--- src/rtl/axi4_lite_read_collector.sv ---
// Collects the N beats of a wrapped (critical-word-first) AXI4-lite read and
// presents the block in address order, with a sticky error flag, to the consumer.
module axi4_lite_read_collector #(
  parameter int words_per_block_p = 8,
  parameter int axi_addr_width_p  = 28,
  parameter int axi_data_width_p  = 64
) (
  input  logic                                           clk_i,
  input  logic                                           reset_n_i,
  input  logic [axi_addr_width_p-1:0]                    addr_i,
  input  logic                                           addr_v_i,
  output logic                                           addr_ready_and_o,
  input  logic [axi_data_width_p-1:0]                    r_data_i,
  input  logic [1:0]                                     r_resp_i,
  input  logic                                           r_v_i,
  output logic                                           r_ready_and_o,
  output logic [words_per_block_p*axi_data_width_p-1:0]  data_o,
  output logic                                           err_o,
  output logic                                           v_o,
  input  logic                                           ready_and_i
);

  localparam int off_w_lp = $clog2(axi_data_width_p/8);
  localparam int idx_w_lp = (words_per_block_p > 1) ? $clog2(words_per_block_p) : 1;
  localparam logic [idx_w_lp-1:0] last_cnt_lp = idx_w_lp'(words_per_block_p - 1);

  localparam logic [1:0] e_idle    = 2'd0;
  localparam logic [1:0] e_collect = 2'd1;
  localparam logic [1:0] e_send    = 2'd2;

  logic [1:0]          state_r;
  logic [1:0]          state_next_s;
  logic [idx_w_lp-1:0] cnt_r;
  logic [idx_w_lp-1:0] idx_r;
  logic [idx_w_lp-1:0] word_idx_s;
  logic                err_r;
  logic                addr_ready_r;
  logic                r_ready_r;
  logic                v_r;
  logic                req_s;
  logic                beat_s;
  logic                last_beat_s;
  logic                unused_addr_s;
  logic [words_per_block_p-1:0][axi_data_width_p-1:0] block_r;

  // Only the word-index bits of the address matter; the rest is folded away.
  assign unused_addr_s = ^addr_i;

  generate
    if (words_per_block_p > 1) begin : g_word_idx
      assign word_idx_s = addr_i[off_w_lp +: idx_w_lp];
    end else begin : g_word_idx_single
      assign word_idx_s = {idx_w_lp{1'b0}};
    end
  endgenerate

  assign req_s       = (state_r == e_idle) && addr_v_i && addr_ready_r;
  assign beat_s      = (state_r == e_collect) && r_v_i && r_ready_r;
  assign last_beat_s = beat_s && (cnt_r == last_cnt_lp);

  // Next-state selection; any unknown encoding falls back to idle.
  always_comb begin
    state_next_s = e_idle;
    case (state_r)
      e_idle: begin
        if (req_s) state_next_s = e_collect;
        else       state_next_s = e_idle;
      end
      e_collect: begin
        if (last_beat_s) state_next_s = e_send;
        else             state_next_s = e_collect;
      end
      e_send: begin
        if (v_r && ready_and_i) state_next_s = e_idle;
        else                    state_next_s = e_send;
      end
      default: state_next_s = e_idle;
    endcase
  end

  // State, counters, sticky error and registered handshake outputs.
  always_ff @(posedge clk_i or negedge reset_n_i) begin
    if (!reset_n_i) begin
      state_r      <= e_idle;
      cnt_r        <= {idx_w_lp{1'b0}};
      idx_r        <= {idx_w_lp{1'b0}};
      err_r        <= 1'b0;
      addr_ready_r <= 1'b0;
      r_ready_r    <= 1'b0;
      v_r          <= 1'b0;
    end else begin
      state_r      <= state_next_s;
      addr_ready_r <= (state_next_s == e_idle);
      r_ready_r    <= (state_next_s == e_collect);
      v_r          <= (state_next_s == e_send);
      if (req_s) begin
        idx_r <= word_idx_s;
        cnt_r <= {idx_w_lp{1'b0}};
        err_r <= 1'b0;
      end else if (beat_s) begin
        // Wrapping index; a one-word block always stays at slot 0.
        idx_r <= (words_per_block_p == 1) ? {idx_w_lp{1'b0}} : idx_r + idx_w_lp'(1);
        cnt_r <= last_beat_s ? {idx_w_lp{1'b0}} : cnt_r + idx_w_lp'(1);
        err_r <= err_r | (r_resp_i != 2'b00);
      end
    end
  end

  // Block register: each accepted beat lands in its word slot.
  always_ff @(posedge clk_i or negedge reset_n_i) begin
    if (!reset_n_i) begin
      block_r <= {(words_per_block_p*axi_data_width_p){1'b0}};
    end else if (beat_s) begin
      for (int i = 0; i < words_per_block_p; i++) begin
        if (idx_r == idx_w_lp'(i)) block_r[i] <= r_data_i;
      end
    end
  end

  assign addr_ready_and_o = addr_ready_r;
  assign r_ready_and_o    = r_ready_r;
  assign v_o              = v_r;
  assign err_o            = err_r;
  assign data_o           = block_r;

endmodule

--- config.mk ---
export PLATFORM = asap7
export DESIGN_NAME = axi4_lite_read_collector
export DESIGN_NICKNAME = d
export VERILOG_FILES = /design/src/rtl/axi4_lite_read_collector.sv
export SDC_FILE = /design/constraint.sdc
export NUM_CORES = 1
export LEC_CHECK = 0
export BUFFER_PORTS_ARGS = -buffer_cell BUFx2_ASAP7_75t_R
export CAP_MARGIN = 20
export CORE_ASPECT_RATIO = 1.5
export CORE_MARGIN = 2
export CORE_UTILIZATION = 37
export CORNER = TC
export CTS_CLUSTER_DIAMETER = 15
export CTS_CLUSTER_SIZE = 30
export DETAILED_ROUTE_END_ITERATION = 6
export GPL_TIMING_DRIVEN = 0
export PLACE_DENSITY = 0.58
export SKIP_LAST_GASP = 1
export SLEW_MARGIN = 30
export SYNTH_ARGS = -nofsm -noshare
export SYNTH_HDL_FRONTEND = slang
export SYNTH_SLANG_ARGS = --single-unit
export TNS_END_PERCENT = 20
--- constraint.sdc ---
# times in ps, capacitances in fF
create_clock -name clk_i -period 315 [get_ports clk_i]
set_clock_uncertainty 20 [all_clocks]
set_input_delay 31.5 -clock clk_i [delete_from_list [all_inputs] [get_ports clk_i]]
set_output_delay 31.5 -clock clk_i [all_outputs]
set_load 2 [all_outputs]
; After elaboration in Yosys (flattened, before gate mapping)
; Index checks and enable logic that the tools add are counted.
; W data, S select, Z words.
[word_totals]
out_inout_bits = 516
elab_cells = 60
reg_bits = 524
[op_classes]
addsub = 2
mux = 11
bitwise = 1
eq_ne = 12
n_reduce_logical = 19
[ops]
columns = operator, count
row1 = $reduce_and A2 Y1, 8
row2 = $eq A3 B3 Y1 const B, 5
row3 = $mux W3, 5
row4 = $add A3 B1 Y3 const B, 2
row5 = $eq A3 B2 Y1 const B, 2
row6 = $logic_and A1 B1 Y1, 6
row7 = $pmux W2 S3, 1
row8 = $eq A2 B1 Y1 const B, 2
row9 = $eq A2 B2 Y1 const B, 2
row10 = $logic_not A2 Y1, 2
row11 = $mux W2, 2
row12 = $reduce_bool A2 Y1, 2
row13 = $eq A3 B1 Y1 const B, 1
row14 = $logic_not A3 Y1, 1
row15 = $mux W1, 3
row16 = $or A1 B1 Y1, 1

; Logic depth before layout (Yosys ltp)
; Gate-level depths: netlist (run 1).
[logic_depth]
depth_word = 7
mapped_depth = 7
mapped_depth_nobuf = 4

; Worst setup path before layout (run 1)
; OpenSTA, ideal clock, no wires.
[synth_timing]
kind = reg2reg
start = reg idx_r[0]
end = reg block_r (netlist bit data_o[505])
path_stages_with_launch = 8
required_ps = 276.2
t_arrival_ps = 245.7
synth_period_minus_slack_ps = 284.5
setup_slack_ps = 30.5
path_cell_list = DFFASRHQNx1 BUFx3 OR2x2 OR5x1 BUFx6f BUFx6f NAND2x1 OA21x2
[synth_via]
elab_chain_len = 2
[synth_rtl]
columns = element, line_no
row1 = from (decl), 34  ; logic [idx_w_lp-1:0] idx_r;
row2 = from (signal assigned), 86  ; idx_r <= {idx_w_lp{1'b0}};
row3 = from (signal assigned), 97  ; idx_r <= word_idx_s;
row4 = from (signal assigned), 102  ; idx_r <= (words_per_block_p == 1) ? {idx_w_lp{1'b0}} : idx_r + idx_w_lp'(1);
row5 = $eq A3 B3 Y1, 115  ; if (idx_r == idx_w_lp'(i)) block_r[i] <= r_data_i;
row6 = $reduce_and A2 Y1 (no source line), --
row7 = to (signal assigned), 112  ; block_r <= {(words_per_block_p*axi_data_width_p){1'b0}};
row8 = "to (signal, indexed assignment)", 115
row9 = to (decl), 44  ; logic [words_per_block_p-1:0][axi_data_width_p-1:0] block_r;
; Every way passes these cells.
; A chain may end at the register's enable or synchronous reset.

==> qor.yml, run 1 <==
critical_path:
  critPathRequiredTime_ps: 406
  rrSetupSlack_ps: -6
  cp-start-kind: "primary input"
  path_buf_inv: 9
  crit_chain: "BUFx2 > BUFx2 > BUFx2 > BUFx8 > BUFx2 > BUFx8 > BUFx24 > BUFx24 > BUFx24"
  cp_common_cell: "BUFx2"
  critical_path_class: "in2async"
  crit_path_max_incr_delay_ps: 55
  crit_fanout: 72
  cp.arrival_ps: 417
  crit_path_end_kind: "async pin"
  slowest_stage: "BUFx24"
  crit_family: "buffers and inverters"
timing:
  hold_slack_ps: 6.27
  slew_headroom: 0.475
  hold_viol_final: 0
  slew_violations: 0
  setup_ws_ps: -11.4
  final.setup.tns_ps: -541
  min_period_ps: 326
  setup_violations: 103
  rsz0062_at_grt: "true"
  period_share: 1.04
  max_freq_mhz: 3060
  worst_slew_pin_slew_ps: 168
yosys:
  yosys.area.top_type: "DFFASRHQNx1"
  yosys_warnings: 1
  synth.cell_area_sq_um: 330
  synth-seq-area-share: 0.599
  synth_cell_type_count: 28
  ys_seq_elements: 522
  synthCells: 2241
  synth.area.top_cells: "DFFASRHQNx1 60%, OA21x2 8.1%, NAND2x1 6.9%"
  postSynthAreaPerCell_sq_um: 0.147
  synth_top_area_frac: 0.599
layout:
  num-nets-final: 3768
  final_util: 0.497
  area_growth_pct: 32.3
  drive_gt1_frac: 0.375
  final_cell_area_sq_um: 437
  antenna_cells: 0
floorplan:
  die_h_um: 40.6
  core_area_sq_um: 879
  die_w_um: 28.4
  rows: 134
  die_area_sq_mm: 0.00115
  boundaryPins: 615
  initial_utilization: 0.376
clocking:
  tritoncts: "done"
  htreeDepth: 1
  clkLatencyLatePin_ps: 94
  cts_buffer_depth: 3
  cts_sinks: 522
  cts_buffers: 21
  clkTransAtPathRegs_ps: 22
  ctsRootBufferMaster: "BUFx8"
pwr:
  p_seq_frac: 0.404
  vdd_drop_max_uv: 5770
  switching_share: 0.374
  power.density_mw_per_mm2: 21900
  internal_power_mw: 5.98
  clock_power_share: 0.111
  p_comb_frac: 0.484
  power_switching_mw: 3.58
  p_leak_nw: 307
detailed_routing:
  drt-initial-drc-count: 544
  dr.pass1.iters: 4
  wl_per_cell_um: 2.79
  via_per_inst: 6.64
  drc_errors: 0
  num_vias: 26100
  drt.antenna.violating_nets: 0
  drt_wl_total_mm: 11.0
global_route:
  grt_pass1_wl_mm: 15.6
  first_global_vias: 23500
  grt_max_degree: 76
  grt_use_total: 0.109
  grt.overflow.total: 0
place:
  port_buffers: 589
  dpl.hpwl_mm: 8.19
  dpl_cell_area_sq_um: 407
  place.gp.congestion: 0.589
  pre_cts_slack_ps: -10.4
worst_hold_path:
  hold_path_class: "in2reg"
run_status:
  outcome: "complete, but fails checks"
  violations: "negative setup slack"
job:
  drv_cap: 0
==> synth_stat cells <==
cell type    count
AOI21x1          1
BUFx3           41
NOR2x1          64
BUFx6f           3
INVx1          520
AO32x1           1
BUFx2           73
OR5x1            5
OA21x2         261
BUFx12f          5
DFFASRHQNx1    522
OR3x1            2
BUFx4f           5
NAND2x1        262
TIEHIx1          1
OAI21x1          1
AND5x2           1
AND4x1           4
OA211x2          1
AND2x2          68
INVx4            1
AO21x1         257
OR4x1            2
OR2x2            4
AND5x1           1
INVx2            1
AND3x1         131
XNOR2x2          3
==> layout by cell type, fill, tap and decap left out <==
cell type,count
INVx1,520
INVx4,1
NAND2x2,1
OR4x1,2
OR5x1,5
BUFx24,7
DFFASRHQNx1,522
AND5x1,1
AND4x1,4
AO32x1,1
OR2x2,4
CKINVDCx14,1
BUFx12f,7
AND2x2,68
OA21x2,261
BUFx6f,10
NOR2x1,64
XNOR2x2,3
NAND2x1,261
BUFx2,929
BUFx4f,14
OR3x1,2
OAI21x1,1
AOI21x1,1
AO21x1,257
TIEHIx1,522
BUFx8,5
INVx2,1
OA211x2,1
BUFx3,38
AND3x1,131
AND5x2,1
BUFx16f,22
==> repair_timing <==
| action | in CTS | in global routing |
|---|---|---|
| hold buffers | 275 | 5 |
| endpoints found under the hold margin | 706 | 8 |
| pin swaps | 1 | 1 |
| setup buffers | 0 | 4 |
| endpoints found under the setup margin | 287 | 463 |
| cloned | 0 | 4 |
==> per-stage QoR <==
stage                     power [mW]  cells
after floorplan                 6.76   2762
after global placement          8.47   3619
after detailed placement        8.47   3626
after CTS                       9.60   3923
after global routing            9.92   3936
final                           9.57   3936
==> worst register-to-register path, stage delays in order (launching register included) <==
cell and delay, ps:
DFFASRHQNx1 60, BUFx3 31, INVx4 20, AND4x1 46, BUFx4f 39, BUFx3 38, AND3x1 29, AO21x1 17
==> logic make-up after synthesis <==
| group | Yosys count | synth area share |
|---|---|---|
| compound gates | 522 | 0.150 |
| xor+xnor | 3 | 0.00146 |
| flops | 522 | 0.599 |
| buf+inv | 649 | 0.103 |
| simple gates | 544 | 0.146 |
| other cells | 1 | 0.000132 |
==> registers in the layout, summed over array words and instances (netlist names) <==
register and flops:
addr_ready_and_o 1, data_o 512, err_o 1, state_r 2
idx_r 3, cnt_r 3
==> routing by layer <==
| layer | global-route usage | vias up | routed length (um) | part of all wire |
|---|---|---|---|---|
| M7 | 0 | - | 0 | 0 |
| M6 | 0 | 0 | 0 | 0 |
| M5 | 0.0217 | 2 | 326 | 0.030 |
| M4 | 0.0523 | 262 | 1670 | 0.15 |
| M3 | 0.210 | 2035 | 5040 | 0.46 |
| M2 | 0.256 | 14700 | 3940 | 0.36 |
| M1 | - | 9095 | - | - |
==> worst paths after layout <==
kind                              from     endpoint  cells past startpoint
max in group clk_i          state_r[0]  data_o[341]                      7
min                        r_data_i[1]  data_o[449]                      5
max reg2reg                 state_r[0]  data_o[341]                      7
min in group asynchronous    reset_n_i   data_o[70]                      6
max                          reset_n_i  data_o[290]                      9
min reg2reg                data_o[409]  data_o[409]                      2
==> power groups by stage <==
stage	registers [mW]	clock network, mW	logic (mW)
detailed placement	3.92	0	4.55
finish	3.87	1.06	4.64
CTS	3.87	1.07	4.65
global route	3.92	1.12	4.88
global placement	3.95	0	4.52
floorplan	3.84	0	2.92
==> cell type report <==
type                            count  area (sq um)
Buffer                            127          12.4
Clock buffer                       21          6.30
Clock inverter                      1         0.408
Fill cell                        4562           442
Inverter                          522          22.9
Multi-Input combinational cell   1069          98.2
Sequential cell                   522           198
Tap cell                          268          7.81
Tie cell                          522          22.8
Timing Repair Buffer              884          68.2
Note: power is estimated with default switching activity, not from simulation.
==> inputs of run 2 (changes only) <==
--- a/config.mk
+++ b/config.mk
@@ -5,6 +5,7 @@
 export SDC_FILE = /design/constraint.sdc
 export NUM_CORES = 1
 export LEC_CHECK = 0
+export ABC_AREA = 1
 export BUFFER_PORTS_ARGS = -buffer_cell BUFx2_ASAP7_75t_R
 export CAP_MARGIN = 20
 export CORE_ASPECT_RATIO = 1.5
@@ -15,7 +16,7 @@
 export CTS_CLUSTER_SIZE = 30
 export DETAILED_ROUTE_END_ITERATION = 6
 export GPL_TIMING_DRIVEN = 0
-export PLACE_DENSITY = 0.58
+export PLACE_DENSITY = 0.56
 export SKIP_LAST_GASP = 1
 export SLEW_MARGIN = 30
 export SYNTH_ARGS = -nofsm -noshare
==> run 2 against run 1 <==
  * The run still ends with negative setup slack unresolved
  * Synthesized cell count rose by 30%
  * Non-clock buffer count increased by 91
  * Fmax increased by 1.1%
  * Die area is 27% higher
  * Hold slack got worse by 1.9 ps
  * Sequential power is 13% lower
==> qor.yml, run 2 <==
run_status:
  violations: "negative setup slack"
  outcome: "complete, but fails checks"
detailed_routing:
  drt-initial-drc-count: 456  # -16%
  wl_per_cell_um: 3.02  # +8.4%
  dr.pass1.iters: 6  # +2
  num_vias: 31600  # +21%
  drt_wl_total_mm: 14.1  # +29%
  via_per_inst: 6.76  # +1.8%
  drt.antenna.violating_nets: 0  # unchanged
  drc_errors: 0  # unchanged
critical_path:
  path_buf_inv: 3  # -6
  critPathRequiredTime_ps: 374  # -32 ps
  crit_path_max_incr_delay_ps: 77  # +23 ps
  crit_family: "buffers and inverters"
  critical_path_class: "reg2reg"
  crit_fanout: 10  # -86%
  crit_path_end_kind: "register"
  crit_chain: "INVx3 > NOR2x2 > NAND3x1 > BUFx3 > BUFx2 > OAI21x1 > NAND2x1"
  cp.arrival_ps: 382  # -35 ps
  cp-start-kind: "register"
  slowest_stage: "DFFASRHQNx1"
place:
  place.gp.congestion: 0.574  # -2.6%
  dpl_cell_area_sq_um: 508  # +25%
  dpl.hpwl_mm: 10.3  # +26%
  dp.cells: 4359  # +20%
  port_buffers: 525  # -11%
  pre_cts_slack_ps: -34.7  # -24.3 ps
timing:
  slew_violations: 0  # unchanged
  max_freq_mhz: 3100  # +1.1%
  hold_slack_ps: 4.36  # -1.91 ps
  hold_viol_final: 0  # unchanged
  slew_headroom: 0.479  # +0.00379
  setup_violations: 101  # -1.9%
  min_period_ps: 323  # -3.40 ps
  period_share: 1.03  # -0.0108
  rsz0062_at_grt: "true"
  setup_ws_ps: -8.04  # +3.40 ps
  worst_slew_pin_slew_ps: 167  # -1.21 ps
yosys:
  synth_top_area_frac: 0.458  # -0.141
  synthArstFlopShare: 1.00  # unchanged
  synth-seq-area-share: 0.458  # -0.141
  synth_common_cells: "587 x INVx1, 582 x OAI21x1, 522 x DFFASRHQNx1, 461 x NAND2x1, 449 x NAND3x1"
  ys_seq_elements: 522  # unchanged
  synth_cell_type_count: 29  # +3.6%
  yosys_most_used_dff: "DFFASRHQNx1"
  synthCells: 2918  # +30%
  synth.cell_area_sq_um: 432  # +31%
  yosys.area.top_type: "DFFASRHQNx1"
  synth_most_common_cell: "INVx1"
  postSynthAreaPerCell_sq_um: 0.148  # +0.42%
  yosys_warnings: 1  # unchanged
  synth.area.top_cells: "DFFASRHQNx1 46%, NAND3x1 17%, OAI21x1 16%"
pwr:
  power.density_mw_per_mm2: 20700  # -5.4%
  p_leak_nw: 338  # +9.9%
  totalPowerFinal_mw: 11.2  # +17%
  vdd_drop_max_uv: 6240  # +8.2%
layout:
  area_growth_pct: 24.8
  num-nets-final: 4382  # +16%
  final_common_cell: "BUFx2"
  antenna_cells: 0  # unchanged
  largest_reg_flops: 512  # unchanged
  drive_gt1_frac: 0.266  # -0.109
  final_cell_area_sq_um: 539  # +23%
  final_cell_mix: "903 x BUFx2, 586 x INVx1, 582 x OAI21x1, 522 x DFFASRHQNx1, 522 x TIEHIx1"
  stdcell_count: 4668  # +19%
global_route:
  grt_pass1_wl_mm: 19.6  # +26%
  grt.overflow.total: 0  # unchanged
  grt_use_total: 0.112  # +0.00250
  first_global_vias: 27500  # +17%
  grt_max_degree: 66  # -13%
clocking:
  clkLatencyLatePin_ps: 99  # +5 ps
  tritoncts: "done"
  cts_buffers: 21  # unchanged
  ctsRootBufferMaster: "BUFx8"
  clkTransAtPathRegs_ps: 24  # +2 ps
  htreeDepth: 1  # unchanged
  cts_buffer_depth: 3  # unchanged
  cts_sinks: 522  # unchanged
floorplan:
  die_area_sq_mm: 0.00146  # +27%
  initial_utilization: 0.373  # -0.00220
  rows: 154  # +15%
  die_w_um: 31.9  # +12%
  core_area_sq_mm: 0.00116  # +32%
  boundaryPins: 615  # unchanged
  die_h_um: 45.8  # +13%
job:
  drv_cap: 0  # unchanged
worst_hold_path:
  hold_path_class: "in2reg"
run 2: changes by cell type after synthesis, moves of 92 or more:
cell,delta
OAI21x1,+581
NAND3x1,+449
OA21x2,-260
AO21x1,-256
NAND2x1,+199
AND3x1,-130
BUFx2,+92
run 2: path summary, 6_finish.rpt:
kind / cells past startpoint / to / slack (ps) / start
min reg2reg: 3 / data_o[246] / 44 / data_o[246]
max in group asynchronous: 10 / data_o[408] / 20 / reset_n_i
max: 7 / data_o[10] / -8 / state_r[1]
max reg2reg: 7 / data_o[10] / -8 / state_r[1]
min: 5 / data_o[36] / 4 / r_data_i[36]
min in group asynchronous: 7 / data_o[184] / 18 / reset_n_i
run 2: metal layers:
| metal | routed length [um] | track usage | up-vias | share of wire |
|---|---|---|---|---|
| M4 | 1660 | 0.0472 | 314 | 0.12 |
| M6 | 0 | 0 | 0 | 0 |
| M3 | 6630 | 0.220 | 1858 | 0.47 |
| M5 | 389 | 0.0199 | 0 | 0.028 |
| M7 | 0 | 0 | - | 0 |
| M2 | 5430 | 0.261 | 18300 | 0.38 |
| M1 | - | - | 11100 | - |
run 2: through the flow:
step                      utilization  setup TNS, ps
after floorplan                     -              0
after global placement          0.436        -394820
after detailed placement        0.439          -8246
after CTS                       0.464           -941
after global routing            0.466          -2911
final                           0.466           -384
run 2: area by class of cell:
cell class,instances,area [sq um]
multi-input cells,1523,184
inverters,591,26.0
clock buffers,21,6.30
flip-flops and latches,522,198
well taps,386,11.3
fillers,6212,618
plain buffers,281,26.4
clock inverters,1,0.408
tie cells,522,22.8
repair buffers,821,64.1
run 2: cell families (layout without fill, tap and decap cells):
group,count (synthesis),in the layout,share of synthesized area
AOI/OAI and AO/OA,588,588,0.159
xor gates and xnor gates,1,1,0.000371
buffers and inverters,872,1715,0.116
DFF,522,522,0.458
other,1,522,0.000101
and+or+nand+nor,934,934,0.266
run 2: worst min-delay path: cells and delay by family:
kind	cells	cell delay, ps
buffers and inverters	3	71
and+or+nand+nor	2	34
run 2: what timing repair did:
action / CTS / global route
endpoints found under the hold margin: 806 / 0
setup endpoints to repair: 469 / 526
pin swaps: 1 / 0
resized for setup: 41 / 68
hold buffers: 274 / 0
setup buffers: 8 / 3
gates cloned: 0 / 2
run 2: where the power goes:
group / internal [mW] / switching, mW
clock network: 0.434 / 0.660
logic: 2.21 / 4.50
registers: 3.09 / 0.259
total: 5.73 / 5.42
